[config.mk]
export PLATFORM = asap7
export DESIGN_NAME = load_store_unit
export DESIGN_NICKNAME = d
export VERILOG_FILES = /design/src/rtl/load_store_unit.sv
export SDC_FILE = /design/constraint.sdc
export NUM_CORES = 1
export LEC_CHECK = 0
export BUFFER_PORTS_ARGS = -buffer_cell BUFx3_ASAP7_75t_R
export CORE_MARGIN = 0.75
export CORE_UTILIZATION = 45
export CORNER = BC
export CTS_CLUSTER_SIZE = 12
export DETAILED_ROUTE_END_ITERATION = 10
export HOLD_SLACK_MARGIN = 5.0
export PLACE_DENSITY = 0.72
export SLEW_MARGIN = 20
export SYNTH_ARGS = -nofsm -noshare
export SYNTH_HDL_FRONTEND = slang
export SYNTH_SLANG_ARGS = --single-unit
[constraint.sdc]
# times in ps, capacitances in fF
create_clock -name clk -period 240 [get_ports clk]
set_clock_uncertainty 5 [all_clocks]
set_input_delay 0 -clock clk [delete_from_list [all_inputs] [get_ports clk]]
set_output_delay 0 -clock clk [all_outputs]
set_load 5 [all_outputs]
[src/rtl/load_store_unit.sv]
// Memory stage of the RV32 core: turns one load or store into a single word-wide
// valid/ready data-memory transaction and returns extended load data or an error code.
module load_store_unit #(
    parameter int unsigned TIMEOUT = 16,
    parameter int unsigned CNT_W   = 5
) (
    input  logic        clk,
    input  logic        rst_n,
    input  logic        req_valid,
    output logic        req_ready,
    input  logic        req_we,
    input  logic [2:0]  req_funct3,
    input  logic [31:0] req_addr,
    input  logic [31:0] req_wdata,
    output logic        mem_req_valid,
    input  logic        mem_req_ready,
    output logic [31:0] mem_addr,
    output logic        mem_we,
    output logic [3:0]  mem_wbe,
    output logic [31:0] mem_wdata,
    input  logic        mem_rsp_valid,
    input  logic [31:0] mem_rdata,
    output logic        done_valid,
    output logic [31:0] done_data,
    output logic [1:0]  done_err
);

    localparam int unsigned XLEN  = 32;
    localparam int unsigned ERR_W = 2;

    localparam logic [ERR_W-1:0] ERR_OK      = 2'b00;
    localparam logic [ERR_W-1:0] ERR_MISALGN = 2'b01;
    localparam logic [ERR_W-1:0] ERR_TIMEOUT = 2'b10;
    localparam logic [ERR_W-1:0] ERR_ILLEGAL = 2'b11;

    // One-hot so every state-decoded output is a single flop bit.
    typedef enum logic [3:0] {
        S_IDLE = 4'b0001,
        S_REQ  = 4'b0010,
        S_WAIT = 4'b0100,
        S_DONE = 4'b1000
    } state_t;

    state_t            state_q, state_d;
    logic [CNT_W-1:0]  cnt_q;
    logic [1:0]        offs_q;
    logic [2:0]        funct3_q;

    logic              accept_c;
    logic              wait_timeout_c;
    logic [ERR_W-1:0]  req_err_c;
    logic [3:0]        st_wbe_c;
    logic [XLEN-1:0]   st_wdata_c;
    logic [7:0]        ld_byte_c;
    logic [15:0]       ld_half_c;
    logic [XLEN-1:0]   ld_data_c;

    assign accept_c       = (state_q == S_IDLE) && req_valid;
    assign wait_timeout_c = (cnt_q == CNT_W'(TIMEOUT - 1));

    // Request legality: illegal funct3 beats misalignment.
    always_comb begin
        req_err_c = ERR_OK;
        case (req_funct3)
            3'b000, 3'b100: req_err_c = ERR_OK;
            3'b001, 3'b101: req_err_c = req_addr[0] ? ERR_MISALGN : ERR_OK;
            3'b010:         req_err_c = (req_addr[1:0] != 2'b00) ? ERR_MISALGN : ERR_OK;
            default:        req_err_c = ERR_ILLEGAL;
        endcase
    end

    // Store lane replication and byte enables.
    always_comb begin
        st_wdata_c = req_wdata;
        st_wbe_c   = 4'b1111;
        case (req_funct3[1:0])
            2'b00: begin
                st_wdata_c = {4{req_wdata[7:0]}};
                st_wbe_c   = 4'b0001 << req_addr[1:0];
            end
            2'b01: begin
                st_wdata_c = {2{req_wdata[15:0]}};
                st_wbe_c   = 4'b0011 << req_addr[1:0];
            end
            default: begin
                st_wdata_c = req_wdata;
                st_wbe_c   = 4'b1111;
            end
        endcase
    end

    // Load lane extraction and sign/zero extension.
    always_comb begin
        ld_byte_c = mem_rdata[{offs_q, 3'b000} +: 8];
        ld_half_c = mem_rdata[{offs_q[1], 4'b0000} +: 16];
        case (funct3_q)
            3'b000:  ld_data_c = {{24{ld_byte_c[7]}}, ld_byte_c};
            3'b100:  ld_data_c = {24'd0, ld_byte_c};
            3'b001:  ld_data_c = {{16{ld_half_c[15]}}, ld_half_c};
            3'b101:  ld_data_c = {16'd0, ld_half_c};
            default: ld_data_c = mem_rdata;
        endcase
    end

    // State register.
    always_ff @(posedge clk or negedge rst_n) begin
        if (!rst_n) state_q <= S_IDLE;
        else        state_q <= state_d;
    end

    // Next-state logic.
    always_comb begin
        state_d = state_q;
        case (state_q)
            S_IDLE: if (req_valid) state_d = (req_err_c != ERR_OK) ? S_DONE : S_REQ;
            S_REQ:  if (mem_req_ready) state_d = mem_we ? S_DONE : S_WAIT;
            S_WAIT: if (mem_rsp_valid || wait_timeout_c) state_d = S_DONE;
            S_DONE: state_d = S_IDLE;
            default: state_d = S_IDLE;
        endcase
    end

    // Handshake outputs decoded from the state flops.
    always_comb begin
        req_ready     = 1'b0;
        mem_req_valid = 1'b0;
        done_valid    = 1'b0;
        case (state_q)
            S_IDLE:  req_ready     = 1'b1;
            S_REQ:   mem_req_valid = 1'b1;
            S_DONE:  done_valid    = 1'b1;
            default: ;
        endcase
    end

    // Request capture, response timeout counter and completion payload.
    always_ff @(posedge clk or negedge rst_n) begin
        if (!rst_n) begin
            cnt_q     <= '0;
            offs_q    <= '0;
            funct3_q  <= '0;
            mem_addr  <= '0;
            mem_we    <= 1'b0;
            mem_wbe   <= '0;
            mem_wdata <= '0;
            done_data <= '0;
            done_err  <= ERR_OK;
        end else begin
            case (state_q)
                S_IDLE: begin
                    if (accept_c && (req_err_c == ERR_OK)) begin
                        offs_q    <= req_addr[1:0];
                        funct3_q  <= req_funct3;
                        mem_addr  <= {req_addr[31:2], 2'b00};
                        mem_we    <= req_we;
                        mem_wbe   <= req_we ? st_wbe_c : 4'b0000;
                        mem_wdata <= req_we ? st_wdata_c : '0;
                    end
                    if (accept_c) begin
                        done_data <= '0;
                        done_err  <= req_err_c;
                    end
                end
                S_REQ: begin
                    cnt_q <= '0;
                    if (mem_req_ready) begin
                        done_data <= '0;
                        done_err  <= ERR_OK;
                    end
                end
                S_WAIT: begin
                    if (mem_rsp_valid) begin
                        done_data <= ld_data_c;
                        done_err  <= ERR_OK;
                    end else if (wait_timeout_c) begin
                        done_data <= '0;
                        done_err  <= ERR_TIMEOUT;
                    end else begin
                        cnt_q <= cnt_q + CNT_W'(1);
                    end
                end
                S_DONE: begin
                    done_data <= '0;
                    done_err  <= ERR_OK;
                end
                default: ;
            endcase
        end
    end

endmodule

After elaboration in Yosys (flattened, before gate mapping)
Index checks and enable logic that the tools add are counted.
- register bits after elaboration: 115
- output and inout port bits: 106
- bits of input ports: 105
- logic and storage cells: 82
- equality and inequality tests: 20
- reductions and logical operators: 17
- shift-type cells: 4
- add/sub/neg operators: 1
- multiplexer cells: 30
- operator list (kind ; count):
    $pmux 32 s4 ; 2
    $mux 32 ; 5
    $pmux 32 s2 ; 1
    $shiftx 32x6->16 ; 1
    $shiftx 32x6->8 ; 1
    $mux 4 ; 6
    $eq 3x3->1 const B ; 4
    $ne 2x2->1 const B ; 6
    $pmux 4 s3 ; 1
    $mux 5 ; 2
    $pmux 5 s2 ; 1
    $mux 2 ; 4
    $pmux 2 s4 ; 1
    $pmux 4 s2 ; 1
    $eq 3x1->1 const B ; 2
    $logic_not 3->1 ; 2
    $pmux 2 s3 ; 1
    $reduce_and 3->1 ; 2
    $reduce_bool 2->1 ; 3
    $add 5x1->5 const B ; 1
    $eq 5x4->1 const B ; 1
    $mux 1 ; 5
    $eq 4x1->1 const B ; 1
    $eq 4x2->1 const B ; 1
    other kinds (14) ; 17

Longest topological paths before layout
Gate-level depths: netlist of run 1.
- depth in word-level cells: 7
- gate-level depth with buffers: 8
- mapped depth without buffers: 6

Least setup slack after synthesis of run 1
No wires, ideal clock.
- path kind: register to register
- start point: register state_q[0]
- end point: register mem_wdata[10]
- data required time: 220.3 ps
- library setup time: 14.7 ps
- cell stages (with the launch flop): 9
- buffers on the path: 3
- slack: 29.5 ps
- data arrival time: 190.8 ps
- path through: DFFASRHQNx1 > INVx1 > AND4x1 > BUFx6f > AND3x1 > BUFx6f > AND2x4 > BUFx6f > AO22x2
- cells in the longest elaborated chain, start to end: 4
- RTL lines (item ; line ; source):
    start: declaration ; 44 ; state_t state_q, state_d;
    start signal: assignment ; 108 ; else state_q <= state_d;
    $eq 4x1->1 (*) ; 58, 149 ;
    $logic_and 1x1->1 ; 58 ; assign accept_c = (state_q == S_IDLE) && req_valid;
    $logic_and 1x1->1 ; 151 ; if (accept_c && (req_err_c == ERR_OK)) begin
    $reduce_and 2->1 (no line) (*) ; -- ;
    end signal: assignment ; 157 ; mem_wdata <= req_we ? st_wdata_c : '0;
    end: declaration ; 20 ; output logic [31:0] mem_wdata,
Every way passes the cells marked *; elsewhere a longest branch is shown, timed or not.
A chain may end at the register's enable or synchronous reset.

Final worst setup path of run 1
- start point: register state_q[3]
- end point: register done_data[1]
- cells in the longest elaborated chain, start to end: 4
- RTL lines (item ; line ; source):
    $eq 4x1->1 ; 58, 149 ;
    $logic_and 1x1->1 ; 58 ;
    $ne 2x2->1 (no line) ; -- ;
    $reduce_and 4->1 (no line) ; -- ;
    end signal: assignment ; 173 ; done_data <= ld_data_c;
    end: declaration ; 24 ; output logic [31:0] done_data,
Parallel ways exist; a longest one is shown, timed or not.

==> metrics.txt, run 1 <==
# TYPE chip_impl_metric gauge
chip_impl_metric{name="clkSinkCount",unit=""} 115
chip_impl_metric{name="mappedNetlistArea",unit="um2"} 91.37
chip_impl_metric{name="route.detailed.wl_per_inst",unit="um"} 2.033
chip_impl_metric{name="holdPathStages",unit=""} 7
chip_impl_metric{name="syn_inst",unit=""} 659
chip_impl_metric{name="detailedPlacementHpwl",unit="um"} 1631
chip_impl_metric{name="avgSynthCellArea",unit="um2"} 0.1387
chip_impl_metric{name="power.density_cell_area",unit="nW/um2"} 28750
chip_impl_metric{name="async_set_or_reset_register_ratio_after_synthesis",unit=""} 1.000
chip_impl_metric{name="yosys_warning_total",unit=""} 1
chip_impl_metric{name="setup_violations",unit=""} 0
chip_impl_metric{name="cts_buffers",unit=""} 17
chip_impl_info{name="crit_path_end_kind",value="register"} 1
chip_impl_metric{name="num_antenna_cells",unit=""} 0
chip_impl_metric{name="synth.distinct_cells",unit=""} 35
chip_impl_info{name="outcome",value="finished clean"} 1
chip_impl_metric{name="rows",unit=""} 52
chip_impl_metric{name="dp_worst_setup_slack",unit="ps"} 19.42
chip_impl_metric{name="timing.final.crit_period",unit="ps"} 238.3
chip_impl_metric{name="synth_seq_cells",unit=""} 115
chip_impl_metric{name="core_region_area",unit="um2"} 199.4
chip_impl_metric{name="drv_slew",unit=""} 0
chip_impl_info{name="grt_setup_unrepaired",value="no"} 1
chip_impl_metric{name="die_area",unit="um2"} 248.0
chip_impl_metric{name="max_cap_violations",unit=""} 0
chip_impl_metric{name="grt_max_degree",unit=""} 45
chip_impl_metric{name="grt_pass1_vias",unit=""} 8138
chip_impl_info{name="cts_tree",value="built"} 1
chip_impl_metric{name="num-fill-cells",unit=""} 829
chip_impl_info{name="hold_path_class",value="in -> reg"} 1
chip_impl_info{name="layout_commonest_cell",value="BUFx2_ASAP7_75t_R"} 1
chip_impl_metric{name="clock_path_buffers",unit=""} 2
chip_impl_metric{name="worstPathMaxFanout",unit=""} 25
chip_impl_metric{name="vias_per_cell",unit=""} 6.451
chip_impl_metric{name="worst-endpoint-arrival",unit="ps"} 279
chip_impl_metric{name="timing.reg2reg.worst_path_depth",unit=""} 6
chip_impl_metric{name="initial_utilization",unit=""} 0.4582
chip_impl_metric{name="power.ir.vdd_worst",unit="V"} 0.009629
chip_impl_metric{name="grt_pass1_wl",unit="um"} 3966
chip_impl_info{name="cts_root_buffer",value="BUFx4_ASAP7_75t_R"} 1
chip_impl_metric{name="fmaxAchievable",unit="MHz"} 4197
chip_impl_metric{name="top_level_ports",unit=""} 211
chip_impl_metric{name="power.static_leakage",unit="nW"} 84.44
chip_impl_metric{name="worst_slew_margin_rel",unit=""} 0.6141
chip_impl_metric{name="required",unit="ps"} 280
chip_impl_info{name="start_kind",value="register"} 1
chip_impl_metric{name="drt_pre_antenna_iters",unit=""} 5
chip_impl_metric{name="timing_hold_violations_final",unit=""} 0
chip_impl_metric{name="globalplace.congestion",unit=""} 0.5606
chip_impl_info{name="dominantRegCellSynth",value="DFFASRHQNx1_ASAP7_75t_R"} 1
chip_impl_metric{name="final_nets",unit=""} 1550
chip_impl_metric{name="die_y",unit="um"} 15.75
chip_impl_metric{name="tightestPinTransition",unit="ps"} 123.5
chip_impl_metric{name="clkTransAtPathRegs",unit="ps"} 13
chip_impl_metric{name="placement.io_buffers",unit=""} 208
chip_impl_metric{name="wl",unit="um"} 3176
chip_impl_metric{name="vias",unit=""} 10076
chip_impl_info{name="setup.worst_path.class",value="reg -> reg"} 1
chip_impl_metric{name="finalSetupTns",unit="ps"} 0
chip_impl_metric{name="drc_errors",unit=""} 0
chip_impl_info{name="most-common-layout-cells",value="BUFx2_ASAP7_75t_R (469), BUFx3_ASAP7_75t_R (223), INVx1_ASAP7_75t_R (137)"} 1
chip_impl_metric{name="grt_remaining_overflow",unit=""} 0
chip_impl_metric{name="insertion_delay",unit="ps"} 61
chip_impl_metric{name="die_x",unit="um"} 15.75
chip_impl_metric{name="detail-route-antenna-nets",unit=""} 0
chip_impl_metric{name="post-route-period-util",unit=""} 0.9929
chip_impl_metric{name="final.setup.worst_slack",unit="ps"} 1.708
chip_impl_metric{name="final_layout_size_suffix_gt1_frac",unit=""} 0.6001
chip_impl_metric{name="proportion_of_synthesized_chip_area_in_sequential_cells",unit=""} 0.4771
chip_impl_metric{name="areaGrowthSynthToFinish",unit="%"} 69.12
chip_impl_metric{name="htree_num_levels",unit=""} 4
chip_impl_metric{name="initialDrtViolationCount",unit=""} 192
chip_impl_metric{name="grt_use_total",unit=""} 0.1253
[cell usage after synthesis (4+ instances only)]
cell,n,share of area
INVx1_ASAP7_75t_R,137,0.066
DFFASRHQNx1_ASAP7_75t_R,115,0.48
AND3x1_ASAP7_75t_R,13,0.012
OR2x2_ASAP7_75t_R,10,0.0096
NOR2x1_ASAP7_75t_R,8,0.0077
OA21x2_ASAP7_75t_R,15,0.017
BUFx2_ASAP7_75t_R,24,0.019
AO222x2_ASAP7_75t_R,7,0.013
AO32x1_ASAP7_75t_R,24,0.031
OAI22x1_ASAP7_75t_R,9,0.014
AO22x2_ASAP7_75t_R,19,0.030
OR3x1_ASAP7_75t_R,6,0.0057
NAND2x1_ASAP7_75t_R,17,0.016
BUFx6f_ASAP7_75t_R,10,0.016
AO22x1_ASAP7_75t_R,14,0.020
OAI21x1_ASAP7_75t_R,28,0.036
BUFx3_ASAP7_75t_R,10,0.0096
AND4x1_ASAP7_75t_R,7,0.0078
OR4x1_ASAP7_75t_R,4,0.0045
OA211x2_ASAP7_75t_R,18,0.023
AO21x1_ASAP7_75t_R,81,0.078
AND2x2_ASAP7_75t_R,66,0.063
[where the power goes]
group / internal, W / switching (W) / total [W]
registers: 0.000941 / 0.000119 / 0.00106
clock network: 0.000474 / 0.000357 / 0.000832
logic: 0.00124 / 0.00131 / 0.00255
[sequential cells by signal, indices dropped and copies added (netlist names)]
name       cells
done_err       2
done_data     32
funct3_q       3
state_q        4
offs_q         2
mem_addr      30
mem_we         1
mem_wbe        4
cnt_q          5
mem_wdata     32
[per-layer routing]
| layer | up-vias | routed length [um] | global-route usage |
|---|---|---|---|
| M1 | 3649 | - | - |
| M2 | 5287 | 944 | 0.2732 |
| M3 | 1000 | 1660 | 0.2567 |
| M4 | 140 | 464 | 0.05819 |
| M5 | 0 | 106 | 0.02619 |
| M6 | 0 | 0 | 0 |
| M7 | - | 0 | 0 |
[cell type report]
cell class | count | area, um2 | share of cell area
clock buffer | 19 | 3.776 | 0.02444
clock inverter | 13 | 1.196 | 0.007737
inverter | 138 | 6.051 | 0.03915
multi-input combinational | 356 | 36.96 | 0.2392
sequential | 115 | 43.59 | 0.2821
tap | 104 | 3.033 | 0.01962
tie | 117 | 5.118 | 0.03312
timing repair buffer | 700 | 54.81 | 0.3547
[critical path, cell delays in order, from the launching register on]
cell and delay (ps):
DFFASRHQNx1_ASAP7_75t_R 53, BUFx3_ASAP7_75t_R 22, AO21x1_ASAP7_75t_R 14, OA211x2_ASAP7_75t_R 28, OR2x2_ASAP7_75t_R 24, NAND3x2_ASAP7_75t_R 35
AO32x1_ASAP7_75t_R 32
[worst paths after layout]
path	from	slack [ps]	endpoint
worst max register to register	state_q[3]$_DFFE_PN0P_	2	done_data[1]$_DFFE_PN0P_
worst min register to register	done_data[7]$_DFFE_PN0P_	36	done_data[7]$_DFFE_PN0P_
max in group asynchronous	rst_n	143	mem_addr[26]$_DFFE_PN0P_
worst max-delay path	state_q[3]$_DFFE_PN0P_	2	done_data[1]$_DFFE_PN0P_
min in group asynchronous	rst_n	13	done_data[20]$_DFFE_PN0P_
worst min-delay path	req_addr[17]	7	mem_addr[17]$_DFFE_PN0P_
[metrics by stage]
stage / hold slack (ps) / cells / power (W) / utilization / instance area, um2
after global placement: 2.791 / 1054 / 0.003030 / 0.5746 / 114.6
final: 6.639 / 1562 / 0.004443 / 0.7750 / 154.5
after detailed placement: 2.772 / 1054 / 0.003036 / 0.5746 / 114.6
after CTS: -38.34 / 1307 / 0.004078 / 0.6803 / 135.7
after global routing: 5.312 / 1562 / 0.004553 / 0.7750 / 154.5
after floorplan: -30.79 / 774 / 0.002584 / - / 96.40
[kinds of logic after synthesis]
family | after synthesis | synth area share
buffers and inverters | 186 | 0.1176
xor gates and xnor gates | 1 | 0.001915
DFF | 115 | 0.4771
AOI/OAI and AO/OA | 220 | 0.2681
and+or+nand+nor | 135 | 0.1344
other | 2 | 0.0009574
[timing repair]
| item | 4_1_cts | 5_1_grt |
|---|---|---|
| setup endpoints to repair | 0 | 31 |
| resized for setup | 0 | 3 |
| endpoints found under the hold margin | 226 | 96 |
| hold buffers | 221 | 248 |
| setup buffers | 0 | 7 |
(Power assumes the default switching activity.)
==> inputs of run 2 (changes only) <==
--- a/config.mk
+++ b/config.mk
@@ -11,6 +11,7 @@
 export CORNER = BC
 export CTS_CLUSTER_SIZE = 12
 export DETAILED_ROUTE_END_ITERATION = 10
+export GPL_ROUTABILITY_DRIVEN = 0
 export HOLD_SLACK_MARGIN = 5.0
 export PLACE_DENSITY = 0.72
 export SLEW_MARGIN = 20
==> constraint.sdc (replaced) <==
# times in ps, capacitances in fF
create_clock -name clk -period 240 [get_ports clk]
set_clock_uncertainty 5 [all_clocks]
set_input_delay 48 -clock clk [delete_from_list [all_inputs] [get_ports clk]]
set_output_delay 48 -clock clk [all_outputs]
set_load 5 [all_outputs]
==> run 2 against run 1 <==
Against the previous run:
- critical path depth down 3
- routed wire length down 29%
- highest routed layer unchanged
- via count down 26%
- first-iteration DRC count down 26%
- cell area down 19%
- count of clock-buffer cells in the layout unchanged
- sequential share of layout area up 6.6 points
- clock power down 2%
- cell count down 26%
- maximum frequency up 1.6%
- sequential power about the same
==> metrics.txt, run 2 (synthesis results as in run 1) <==
# TYPE chip_impl_metric gauge
chip_impl_metric{name="core_region_area",unit="um2"} 199.4
chip_impl_metric{name="timing.final.crit_period",unit="ps"} 234.5
chip_impl_metric{name="worst_slew_margin_rel",unit=""} 0.7467
chip_impl_metric{name="worst-endpoint-arrival",unit="ps"} 182
chip_impl_info{name="worst_reg2reg_endpoint",value="done_data[19]$_DFFE_PN0P_"} 1
chip_impl_info{name="setup.worst_path.class",value="reg -> out"} 1
chip_impl_metric{name="rows",unit=""} 52
chip_impl_metric{name="required",unit="ps"} 187
chip_impl_metric{name="cts_buffers",unit=""} 17
chip_impl_metric{name="drc_errors",unit=""} 0
chip_impl_metric{name="setup_violations",unit=""} 0
chip_impl_metric{name="vias",unit=""} 7503
chip_impl_info{name="largest_delay_contributor_family_on_the_critical_path",value="flip-flops"} 1
chip_impl_metric{name="placement.io_buffers",unit=""} 208
chip_impl_metric{name="cp_slowest_stage_delay",unit="ps"} 46
chip_impl_metric{name="timing_hold_violations_final",unit=""} 0
chip_impl_metric{name="initial_utilization",unit=""} 0.4582
chip_impl_metric{name="initialDrtViolationCount",unit=""} 143
chip_impl_metric{name="route.detailed.wl_per_inst",unit="um"} 1.953
chip_impl_metric{name="fmaxAchievable",unit="MHz"} 4264
chip_impl_info{name="crit_path_end_kind",value="output port"} 1
chip_impl_metric{name="clkSinkCount",unit=""} 115
chip_impl_metric{name="power.static_leakage",unit="nW"} 65.33
chip_impl_info{name="hold_path_class",value="in -> reg"} 1
chip_impl_metric{name="top_level_ports",unit=""} 211
chip_impl_metric{name="grt_use_total",unit=""} 0.1129
chip_impl_info{name="worstHoldEndpoint",value="funct3_q[2]$_DFFE_PN0P_"} 1
chip_impl_metric{name="grt_max_degree",unit=""} 40
chip_impl_metric{name="die_area",unit="um2"} 248.0
chip_impl_info{name="leading_registers_by_flop_count",value="done_data (32), mem_wdata (32), mem_addr (30)"} 1
chip_impl_info{name="worstPathCellList",value="BUFx3 -> AND4x2 -> BUFx4f"} 1
chip_impl_metric{name="cp.buffers_inverters",unit=""} 2
chip_impl_metric{name="detail-route-antenna-nets",unit=""} 0
chip_impl_metric{name="r2r_setup_slack",unit="ps"} 11
chip_impl_metric{name="drv_slew",unit=""} 0
chip_impl_metric{name="finalNonFillerCells",unit=""} 1160
chip_impl_metric{name="num_antenna_cells",unit=""} 0
chip_impl_metric{name="final_layout_size_suffix_gt1_frac",unit=""} 0.4479
chip_impl_metric{name="multi_input_combinational_cell_area",unit="um2"} 36.96
chip_impl_info{name="worst_path_max_delay_cell",value="DFFASRHQNx1_ASAP7_75t_R"} 1
chip_impl_info{name="outcome",value="finished clean"} 1
chip_impl_metric{name="post-route-period-util",unit=""} 0.9772
chip_impl_info{name="crit-reg2reg-launch",value="state_q[1]$_DFFE_PN0P_"} 1
chip_impl_metric{name="layout.area.seq",unit="um2"} 43.59
chip_impl_info{name="layout_commonest_cell",value="BUFx3_ASAP7_75t_R"} 1
chip_impl_metric{name="power.density_cell_area",unit="nW/um2"} 30990
chip_impl_metric{name="die_y",unit="um"} 15.75
chip_impl_metric{name="drt_pre_antenna_iters",unit=""} 4
chip_impl_info{name="cts_root_buffer",value="BUFx4_ASAP7_75t_R"} 1
chip_impl_metric{name="vias_per_cell",unit=""} 6.468
chip_impl_metric{name="grt_pass1_wl",unit="um"} 3552
chip_impl_info{name="hold_sp",value="req_funct3[2]"} 1
chip_impl_metric{name="grt_remaining_overflow",unit=""} 0
chip_impl_metric{name="holdPathStages",unit=""} 3
chip_impl_info{name="start_kind",value="register"} 1
chip_impl_metric{name="finalSetupTns",unit="ps"} 0
chip_impl_metric{name="grt_pass1_vias",unit=""} 7200
chip_impl_metric{name="clock_path_buffers",unit=""} 2
chip_impl_metric{name="power.ir.vdd_worst",unit="V"} 0.008395
chip_impl_metric{name="tightestPinTransition",unit="ps"} 81.06
chip_impl_metric{name="areaGrowthSynthToFinish",unit="%"} 37.19
chip_impl_metric{name="insertion_delay",unit="ps"} 61
chip_impl_metric{name="wl",unit="um"} 2266
chip_impl_metric{name="fin_worst_hold_slack",unit="ps"} 7.587
chip_impl_metric{name="final_nets",unit=""} 1148
chip_impl_metric{name="placed_cells",unit=""} 1059
chip_impl_metric{name="num-fill-cells",unit=""} 1117
chip_impl_metric{name="worstPathMaxFanout",unit=""} 5
chip_impl_info{name="grt_setup_unrepaired",value="no"} 1
chip_impl_metric{name="clkTransAtPathRegs",unit="ps"} 11
chip_impl_metric{name="detailedPlacementHpwl",unit="um"} 1660
chip_impl_metric{name="timing.reg2reg.worst_path_depth",unit=""} 6
chip_impl_metric{name="htree_num_levels",unit=""} 4
chip_impl_info{name="most-common-layout-cells",value="BUFx3_ASAP7_75t_R (228), INVx1_ASAP7_75t_R (137), DFFASRHQNx1_ASAP7_75t_R (115), TIEHIx1_ASAP7_75t_R (115), AO21x1_ASAP7_75t_R (81)"} 1
chip_impl_metric{name="die_x",unit="um"} 15.75
chip_impl_info{name="cts_tree",value="built"} 1
chip_impl_metric{name="max_cap_violations",unit=""} 0
## run 2: changes by cell type in the layout (fill, tap and decap cells not counted), sizes merged
cell / delta
CKINVDC: +1
BUF: -402
INV: -1
## run 2: cell type report
class,instances,share of cell area
sequential,115,0.3478
multi-input combinational,356,0.2948
timing repair buffer,298,0.2034
inverter,138,0.04838
tie,117,0.04082
clock buffer,19,0.02931
tap,104,0.02419
clock inverter,13,0.01128
## run 2: timing repair
action,CTS,global route
pin swaps,0,1
setup buffers,4,2
gates resized for setup,0,4
hold endpoints to repair,79,8
endpoints found under the setup margin,2,2
hold buffers,55,8
## run 2: per-layer routing
metal  vias to the layer above  routed length (um)  track usage
M7                           -                   0            0
M6                           0                   0            0
M5                           0                  72      0.03036
M4                          92                 292      0.05450
M3                         547                1097       0.2226
M2                        4019                 803       0.2486
M1                        2845                   -            -
## run 2: worst register-to-register path, stage delays in order (launching register included)
cell and delay, ps:
DFFASRHQNx1_ASAP7_75t_R 49, BUFx3_ASAP7_75t_R 21, AO21x1_ASAP7_75t_R 16, OA211x2_ASAP7_75t_R 28
OR2x2_ASAP7_75t_R 24, NAND3x2_ASAP7_75t_R 36, AO32x1_ASAP7_75t_R 34
## run 2: per-stage QoR
stage          area (um2)    util  worst slack, ps  total power (W)
2_1_floorplan       96.40       -            29.49         0.002584
3_3_place_gp        115.1  0.5771            16.47         0.003032
3_5_place_dp        115.1  0.5771            15.52         0.003038
4_1_cts             124.5  0.6245           0.9219         0.003883
5_1_grt             125.4  0.6287          0.01185         0.004010
6_report            125.4  0.6287            5.481         0.003885
## run 2: worst max-delay path by stage
stage | cells past startpoint | slack, ps | start | to
after global routing | 3 | 0.01 | state_q[3]$_DFFE_PN0P_ | req_ready
after CTS | 3 | 0.9 | state_q[3]$_DFFE_PN0P_ | req_ready
after detailed placement | 7 | 16 | req_addr[1] | mem_wbe[3]$_DFFE_PN0P_
final | 3 | 5 | state_q[3]$_DFFE_PN0P_ | req_ready
after global placement | 5 | 16 | state_q[3]$_DFFE_PN0P_ | done_data[5]$_DFFE_PN0P_
after floorplan | 8 | 29 | state_q[0]$_DFFE_PN1P_ | mem_wdata[10]$_DFFE_PN0P_
## run 2: power by group
| group | internal [W] | switching, W |
|---|---|---|
| logic | 0.000891 | 0.00113 |
| registers | 0.000940 | 0.000111 |
| clock network | 0.000462 | 0.000352 |
| total | 0.00229 | 0.00159 |
==> inputs of run 3 (changes only) <==
--- a/config.mk
+++ b/config.mk
@@ -5,6 +5,7 @@
 export SDC_FILE = /design/constraint.sdc
 export NUM_CORES = 1
 export LEC_CHECK = 0
+export ABC_AREA = 1
 export BUFFER_PORTS_ARGS = -buffer_cell BUFx3_ASAP7_75t_R
 export CORE_MARGIN = 0.75
 export CORE_UTILIZATION = 45
@@ -13,7 +14,7 @@
 export DETAILED_ROUTE_END_ITERATION = 10
 export GPL_ROUTABILITY_DRIVEN = 0
 export HOLD_SLACK_MARGIN = 5.0
-export PLACE_DENSITY = 0.72
+export PLACE_DENSITY = 0.69
 export SLEW_MARGIN = 20
 export SYNTH_ARGS = -nofsm -noshare
 export SYNTH_HDL_FRONTEND = slang
==> run 3 against run 2 <==
Against the previous run:
- cell count is 21% higher
- clock power is 7.0% higher
- sequential power hardly changed
- maximum frequency is 0.49% higher
- sequential share of layout area is 7.7 points lower
- critical path depth is 1 higher
- via count is 20% higher
- core utilization is 3.9 points lower
- sequential cell count stayed put
- combinational power is 35% higher
- synthesized area is 36% higher
- synthesized cell count is 32% higher
- critical path type unchanged
- highest routed layer unchanged
==> metrics.txt, run 3 <==
# TYPE chip_impl_metric gauge
chip_impl_metric{name="worstPathMaxFanout",unit=""} 3
chip_impl_metric{name="placement.io_buffers",unit=""} 208
chip_impl_info{name="crit-reg2reg-launch",value="state_q[0]$_DFFE_PN1P_"} 1
chip_impl_metric{name="route.detailed.wl_per_inst",unit="um"} 1.900
chip_impl_metric{name="cts_buffers",unit=""} 17
chip_impl_info{name="synth_top_area_cell",value="DFFASRHQNx1_ASAP7_75t_R"} 1
chip_impl_info{name="dominantRegCellSynth",value="DFFASRHQNx1_ASAP7_75t_R"} 1
chip_impl_metric{name="initialDrtViolationCount",unit=""} 128
chip_impl_metric{name="power.static_leakage",unit="nW"} 87.77
chip_impl_metric{name="yosysTopAreaCellShare",unit=""} 0.3521
chip_impl_metric{name="power",unit="W"} 0.004643
chip_impl_metric{name="max_cap_violations",unit=""} 0
chip_impl_metric{name="yosys_warning_total",unit=""} 1
chip_impl_metric{name="insertion_delay",unit="ps"} 62
chip_impl_metric{name="grt_use_total",unit=""} 0.1042
chip_impl_metric{name="areaGrowthSynthToFinish",unit="%"} 30.06
chip_impl_metric{name="grt_pass1_wl",unit="um"} 4349
chip_impl_info{name="most-common-layout-cells",value="BUFx3_ASAP7_75t_R (253), OAI21x1_ASAP7_75t_R (144), INVx1_ASAP7_75t_R (137)"} 1
chip_impl_info{name="post_synth_main_area_contributors",value="DFFASRHQNx1_ASAP7_75t_R (35%), OAI21x1_ASAP7_75t_R (14%), NAND2x1_ASAP7_75t_R (9.3%)"} 1
chip_impl_metric{name="drt_pre_antenna_iters",unit=""} 4
chip_impl_info{name="layout_commonest_cell",value="BUFx3_ASAP7_75t_R"} 1
chip_impl_metric{name="syn_inst",unit=""} 872
chip_impl_metric{name="avgSynthCellArea",unit="um2"} 0.1420
chip_impl_metric{name="worst-endpoint-arrival",unit="ps"} 180
chip_impl_metric{name="async_set_or_reset_register_ratio_after_synthesis",unit=""} 1.000
chip_impl_info{name="crit_path_end_kind",value="output port"} 1
chip_impl_metric{name="final_nets",unit=""} 1378
chip_impl_metric{name="timing.reg2reg.worst_path_depth",unit=""} 9
chip_impl_metric{name="clkSinkCount",unit=""} 115
chip_impl_metric{name="die_area",unit="um2"} 327.2
chip_impl_metric{name="detailedPlacementHpwl",unit="um"} 2078
chip_impl_info{name="start_kind",value="register"} 1
chip_impl_metric{name="num-fill-cells",unit=""} 1416
chip_impl_metric{name="synth_seq_cells",unit=""} 115
chip_impl_info{name="worst_reg2reg_endpoint",value="mem_addr[2]$_DFFE_PN0P_"} 1
chip_impl_metric{name="detail-route-antenna-nets",unit=""} 0
chip_impl_metric{name="synth.distinct_cells",unit=""} 28
chip_impl_info{name="setup.worst_path.class",value="reg -> out"} 1
chip_impl_metric{name="post-route-period-util",unit=""} 0.9724
chip_impl_info{name="synthMostInstantiatedCell",value="OAI21x1_ASAP7_75t_R"} 1
chip_impl_metric{name="drv_slew",unit=""} 0
chip_impl_metric{name="clock_path_buffers",unit=""} 2
chip_impl_info{name="cts_tree",value="built"} 1
chip_impl_metric{name="mappedNetlistArea",unit="um2"} 123.8
chip_impl_info{name="outcome",value="finished clean"} 1
chip_impl_metric{name="fin_worst_hold_slack",unit="ps"} 6.014
chip_impl_metric{name="timing.final.crit_period",unit="ps"} 233.4
chip_impl_info{name="startpoint",value="state_q[1]$_DFFE_PN0P_"} 1
chip_impl_metric{name="grt_max_degree",unit=""} 39
chip_impl_metric{name="m2Wirelength",unit="um"} 1036
chip_impl_metric{name="grt_pass1_vias",unit=""} 8767
chip_impl_metric{name="final_core_utilization",unit=""} 0.5898
chip_impl_metric{name="top_level_ports",unit=""} 211
chip_impl_metric{name="worst_slew_margin_rel",unit=""} 0.6415
chip_impl_metric{name="rows",unit=""} 61
chip_impl_metric{name="vias_per_cell",unit=""} 6.393
chip_impl_metric{name="proportion_of_synthesized_chip_area_in_sequential_cells",unit=""} 0.3521
chip_impl_metric{name="fmaxAchievable",unit="MHz"} 4285
chip_impl_metric{name="required",unit="ps"} 187
chip_impl_metric{name="vias",unit=""} 9002
chip_impl_metric{name="initial_utilization",unit=""} 0.4535
chip_impl_metric{name="htree_num_levels",unit=""} 4
chip_impl_metric{name="setup_violations",unit=""} 0
chip_impl_metric{name="die_y",unit="um"} 18.09
chip_impl_info{name="post_synth_most_frequent_cells",value="OAI21x1_ASAP7_75t_R (144), INVx1_ASAP7_75t_R (138), NAND2x1_ASAP7_75t_R (132)"} 1
chip_impl_metric{name="core_region_area",unit="um2"} 273.0
chip_impl_metric{name="num_antenna_cells",unit=""} 0
chip_impl_metric{name="tightestPinTransition",unit="ps"} 114.7
chip_impl_metric{name="grt_remaining_overflow",unit=""} 0
chip_impl_info{name="leading_registers_by_flop_count",value="done_data (32), mem_wdata (32), mem_addr (30)"} 1
chip_impl_metric{name="r2r_setup_slack",unit="ps"} 9
chip_impl_metric{name="m4_length",unit="um"} 227
chip_impl_metric{name="length_of_routed_m3_wiring",unit="um"} 1325
chip_impl_metric{name="die_x",unit="um"} 18.09
chip_impl_metric{name="power.ir.vdd_worst",unit="V"} 0.01559
chip_impl_metric{name="power.density_cell_area",unit="nW/um2"} 28830
chip_impl_info{name="cts_root_buffer",value="BUFx4_ASAP7_75t_R"} 1
chip_impl_info{name="grt_setup_unrepaired",value="yes"} 1
chip_impl_metric{name="final_layout_size_suffix_gt1_frac",unit=""} 0.3834
chip_impl_metric{name="drc_errors",unit=""} 0
chip_impl_metric{name="timing_hold_violations_final",unit=""} 0
chip_impl_metric{name="wl",unit="um"} 2675
chip_impl_metric{name="clkTransAtPathRegs",unit="ps"} 13
chip_impl_info{name="hold_path_class",value="in -> async"} 1
[run 3: power breakdown]
| part | switching (W) | internal, W | total (W) |
|---|---|---|---|
| logic | 0.00179 | 0.000941 | 0.00273 |
| registers | 0.000121 | 0.000926 | 0.00105 |
| clock network | 0.000380 | 0.000491 | 0.000870 |
| total | 0.00229 | 0.00236 | 0.00464 |
[run 3: per-stage QoR]
step           setup WS [ps]  instance area (um2)  TNS [ps]  cells
2_1_floorplan          18.83                128.9         0    987
3_3_place_gp           16.39                149.5         0   1306
3_5_place_dp           13.56                149.5         0   1306
4_1_cts                3.652                160.7         0   1405
5_1_grt               -1.197                161.1    -1.197   1408
6_report               6.632                161.1         0   1408
[run 3: layout make-up]
class | instances | area, um2 | share of cell area
clock buffers | 19 | 3.835 | 0.02381
clock inverters | 13 | 2.377 | 0.01476
inverters | 144 | 6.459 | 0.04010
multi-input cells | 552 | 67.81 | 0.4211
flip-flops and latches | 115 | 43.59 | 0.2707
well taps | 122 | 3.558 | 0.02209
tie cells | 117 | 5.118 | 0.03178
repair buffers | 326 | 28.30 | 0.1757
[run 3: worst max path at each step]
stage	endpoint	slack, ps	depth (start not counted)
after floorplan	funct3_q[0]$_DFFE_PN0P_	19	7
after global placement	mem_wdata[28]$_DFFE_PN0P_	16	10
after detailed placement	mem_addr[2]$_DFFE_PN0P_	14	9
after CTS	done_valid	4	4
after global routing	done_valid	-1	4
final	done_valid	7	4
[run 3: timing repair]
| item | in CTS | in global routing |
|---|---|---|
| pin swaps | 0 | 2 |
| endpoints found under the setup margin | 3 | 5 |
| gates resized for setup | 0 | 2 |
| endpoints found under the hold margin | 64 | 2 |
| setup buffers | 8 | 1 |
| hold buffers | 59 | 2 |
[run 3: cells by family after synthesis]
logic type | after synthesis | synth area share
DFF | 115 | 0.3521
buffers and inverters | 203 | 0.1001
and+or+nand+nor | 319 | 0.3267
AOI/OAI and AO/OA | 233 | 0.2204
other | 2 | 0.0007065
[run 3: layer usage]
| layer | part of all wire | GRT usage |
|---|---|---|
| M2 | 0.39 | 0.2481 |
| M3 | 0.50 | 0.2097 |
| M4 | 0.085 | 0.02839 |
| M5 | 0.032 | 0.02545 |
| M6 | 0 | 0 |
| M7 | 0 | 0 |
[run 3: critical path, stage by stage, from the launching register on]
cell	delay (ps)
DFFASRHQNx1_ASAP7_75t_R	49
BUFx3_ASAP7_75t_R	20
NAND2x2_ASAP7_75t_R	11
NOR3x1_ASAP7_75t_R	17
BUFx3_ASAP7_75t_R	20
